**config.mk**
```make
export PLATFORM = ihp-sg13g2
export DESIGN_NAME = mag_com_4bit
export DESIGN_NICKNAME = d
export VERILOG_FILES = /design/src/rtl/mag_com_4bit.sv
export SDC_FILE = /design/constraint.sdc
export NUM_CORES = 1
export LEC_CHECK = 0
export BUFFER_PORTS_ARGS = -buffer_cell sg13g2_buf_2
export CORE_AREA = 18 18 81 84
export CTS_BUF_LIST = sg13g2_buf_2 sg13g2_buf_4 sg13g2_buf_8
export CTS_CLUSTER_SIZE = 6
export DETAILED_ROUTE_END_ITERATION = 8
export DIE_AREA = 0 0 99 102
export PLACE_DENSITY = 0.39
export SYNTH_ARGS = -nofsm -noshare
export SYNTH_HDL_FRONTEND = slang
export SYNTH_SLANG_ARGS = --single-unit
```
**constraint.sdc**
```tcl
create_clock -name clk -period 0.99 [get_ports clk]
set_clock_uncertainty 0.1 [all_clocks]
set_input_delay 0.198 -clock clk [delete_from_list [all_inputs] [get_ports clk]]
set_output_delay 0.198 -clock clk [all_outputs]
set_load 0.02 [all_outputs]
```
**src/rtl/mag_com_4bit.sv**
```systemverilog
// Registered WIDTH-bit magnitude comparator with 7485-style cascade inputs.
// Define MAG_COM_SIGNED_EN to compare a/b as two's complement instead of unsigned.
module mag_com_4bit #(
  parameter int WIDTH = 4
) (
  input  logic             clk,
  input  logic             rst,
  input  logic             in_vld,
  input  logic [WIDTH-1:0] a,
  input  logic [WIDTH-1:0] b,
  input  logic             gt_in,
  input  logic             eq_in,
  input  logic             lt_in,
  output logic             e,
  output logic             g,
  output logic             l,
  output logic             out_vld
);

  logic a_gt;
  logic a_lt;
  logic nxt_e;
  logic nxt_g;
  logic nxt_l;

`ifdef MAG_COM_SIGNED_EN
  assign a_gt = $signed(a) > $signed(b);
  assign a_lt = $signed(a) < $signed(b);
`else
  assign a_gt = a > b;
  assign a_lt = a < b;
`endif

  // On equal operands the lower-order stage decides; gt wins over lt, and
  // anything else (including an all-zero cascade) resolves to equal.
  always_comb begin
    nxt_e = 1'b0;
    nxt_g = 1'b0;
    nxt_l = 1'b0;
    if (a_gt) begin
      nxt_g = 1'b1;
    end else if (a_lt) begin
      nxt_l = 1'b1;
    end else if (gt_in) begin
      nxt_g = 1'b1;
    end else if (lt_in) begin
      nxt_l = 1'b1;
    end else begin
      nxt_e = 1'b1;
    end
  end

  // eq_in only matters for documentation of the cascade contract; the
  // resolution above already treats "neither gt nor lt" as equal.
  logic unused_eq;
  assign unused_eq = eq_in;

  always_ff @(posedge clk or posedge rst) begin
    if (rst) begin
      e       <= 1'b0;
      g       <= 1'b0;
      l       <= 1'b0;
      out_vld <= 1'b0;
    end else begin
      out_vld <= in_vld;
      if (in_vld) begin
        e <= nxt_e;
        g <= nxt_g;
        l <= nxt_l;
      end
    end
  end

endmodule

```
==> impl_metrics.env <==
export IMPL_ys_seq_elements=4
export IMPL_ant_nets=0
export IMPL_power_mw=0.419
export IMPL_area_growth_pct=41.4
export IMPL_reg2reg_to="l"
export IMPL_cts_htree_levels=1
export IMPL_antenna_found_initial=0
export IMPL_final_period_utilization=0.852
export IMPL_endpoint_kind="flop"
export IMPL_status="complete, no violations"
export IMPL_cts_path_max_buffers=2
export IMPL_setup_worst_path_class="input port to flop"
export IMPL_grt_usage=0.0190
export IMPL_synthFlopType="dfrbpq_1"
export IMPL_syn_nets=45
export IMPL_syn_inst=31
export IMPL_clock_fmax_mhz=1190
export IMPL_overflow=0
export IMPL_rsz0062_at_grt="false"
export IMPL_switching_share=0.204
export IMPL_start_util=0.121
export IMPL_worstHoldStart="lt_in"
export IMPL_holdPathStages=2
export IMPL_maxSlewViolCount=0
export IMPL_ys_types=15
export IMPL_final_cells=54
export IMPL_io_buffer_count=16
export IMPL_dieArea_um2=10100
export IMPL_io_pins=18
export IMPL_pwr_share_comb=0.197
export IMPL_grt_pass1_vias=309
export IMPL_layout_common_cells="buf_2, inv_1, xor2_1, dfrbpq_1, buf_1"
export IMPL_tightest_slew_ps=143
export IMPL_drc=0
export IMPL_postCtsSetupRepairBufs=0
export IMPL_yosys_warnings=1
export IMPL_firstDrtPassIters=2
export IMPL_final_hold_viol_count=0
export IMPL_design_core_area_um2=4010
export IMPL_hold_ws_ps=111
export IMPL_relSlewSlack=0.943
export IMPL_root_buffer="buf_2"
export IMPL_final_nets=70
export IMPL_chipHeight_um=102
export IMPL_wirelength_um=1150
export IMPL_hp_class="input port to flop"
export IMPL_holdBufCountCts=0
export IMPL_nWellTaps=0
export IMPL_internal_power_mw=0.334
export IMPL_via_per_inst=4.70
export IMPL_cts_inserted_buffers=3
export IMPL_num_rows=17
export IMPL_rr_worst_depth=2
export IMPL_synthTopCellsByArea="dfrbpq_1, xor2_1, nor4_2"
export IMPL_dpl_cell_count=51
export IMPL_synth_top_area_share=0.403
export IMPL_worstPathRequired_ps=910
export IMPL_clock_sinks=4
export IMPL_clk_pin_slew_worst_paths_ps=30
export IMPL_syn_area_per_cell_um2=15.7
export IMPL_die_w_um=99
export IMPL_r2r_start="l"
export IMPL_drive_gt1_frac=0.407
export IMPL_routedWlPerCell_um=21.3
export IMPL_cp_start_kind="input port"
export IMPL_diodes=0
export IMPL_grt_max_degree=6
export IMPL_worstPathMaxFanout=2
export IMPL_cts_tree="built"
export IMPL_setup_violations=0
export IMPL_final_common_cell="buf_2"
export IMPL_maxCapViolCount=0
export IMPL_fill_cells=295
export IMPL_p_seq_frac=0.567
export IMPL_place_gp_congestion=0.512
export IMPL_seq_area_frac_synth=0.403
export IMPL_worst_ir_drop_vdd_uv=466
export IMPL_critPathArrivalTime_ps=760
export IMPL_tns_ps=0
export IMPL_r2r_slack_ps=370
export IMPL_cts_repair_resized=0
export IMPL_min_period_ps=843
export IMPL_synth_area_leader_cell="dfrbpq_1"
export IMPL_switchingPower_mw=0.0855
export IMPL_powerDensity_nw_per_um2=610
export IMPL_vias=254
export IMPL_drv_fanout=0
export IMPL_synth_area_um2=486
export IMPL_drtIter0Drc=2
export IMPL_hold_end="e"
export IMPL_p_leak_nw=210
export IMPL_grt_pass1_wl_um=1910
export IMPL_p_clk_frac=0.236
export IMPL_clock_latency_ps=140
==> kinds of logic (layout without fill, tap and decap cells) <==
group,after synthesis,after routing,share of synthesized area
simple gates,16,16,0.377
xor+xnor,4,4,0.119
flops,4,4,0.403
buf+inv,4,27,0.0448
compound gates,3,3,0.0560
==> cell type report <==
cell class	count	area [um^2]	area share
sequential	4	196	0.285
timing repair buffer	20	174	0.253
inverter	4	21.8	0.0317
clock buffer	3	27.2	0.0396
multi-input combinational	23	269	0.391
==> sequential cells by signal, summed over array words and instances (netlist names) <==
signal / flops
e: 1
l: 1
out_vld: 1
g: 1
==> worst max-delay path by stage <==
stage | start | endpoint | slack [ps] | cells after the start
final | a[2] | l | 150 | 5
after global routing | a[3] | l | 110 | 5
after CTS | a[3] | l | 140 | 5
after detailed placement | a[3] | l | -1 | 5
after global placement | a[3] | l | -6 | 5
after floorplan | a[1] | l | 110 | 4
==> worst max-delay path: stages <==
cell,delay [ps]
buf_2,70
xor2_1,120
nor3_2,110
nor4_2,70
or4_1,200
==> per-stage QoR <==
step	utilization	area [um^2]	setup slack, ps
5_1_grt	0.171	688	106
6_report	0.171	688	147
3_5_place_dp	0.165	660	-1.18
4_1_cts	0.171	688	144
3_3_place_gp	0.165	660	-6.24
2_1_floorplan	-	486	109
==> synth_stat cells, types with 2 or more instances <==
library cell / count
nand2_1: 2
xor2_1: 4
o21ai_1: 2
and3_1: 2
nor4_2: 2
dfrbpq_1: 4
nor2_1: 3
nor2b_1: 2
inv_1: 4
==> layer usage <==
metal / up-vias / global-route usage / wire length (um)
Metal5: - / 0 / 0
Metal4: 0 / 0 / 0
Metal3: 0 / 0.0334 / 610
Metal2: 101 / 0.0433 / 541
Metal1: 153 / - / -
==> power by group through the flow <==
stage / clock, mW / combinational [mW] / sequential, mW
2_1_floorplan: 0 / 0.0342 / 0.247
3_3_place_gp: 0 / 0.0836 / 0.240
3_5_place_dp: 0 / 0.0837 / 0.240
4_1_cts: 0.101 / 0.0839 / 0.238
5_1_grt: 0.112 / 0.0918 / 0.239
6_report: 0.0992 / 0.0825 / 0.238
(Power assumes the default switching activity.)
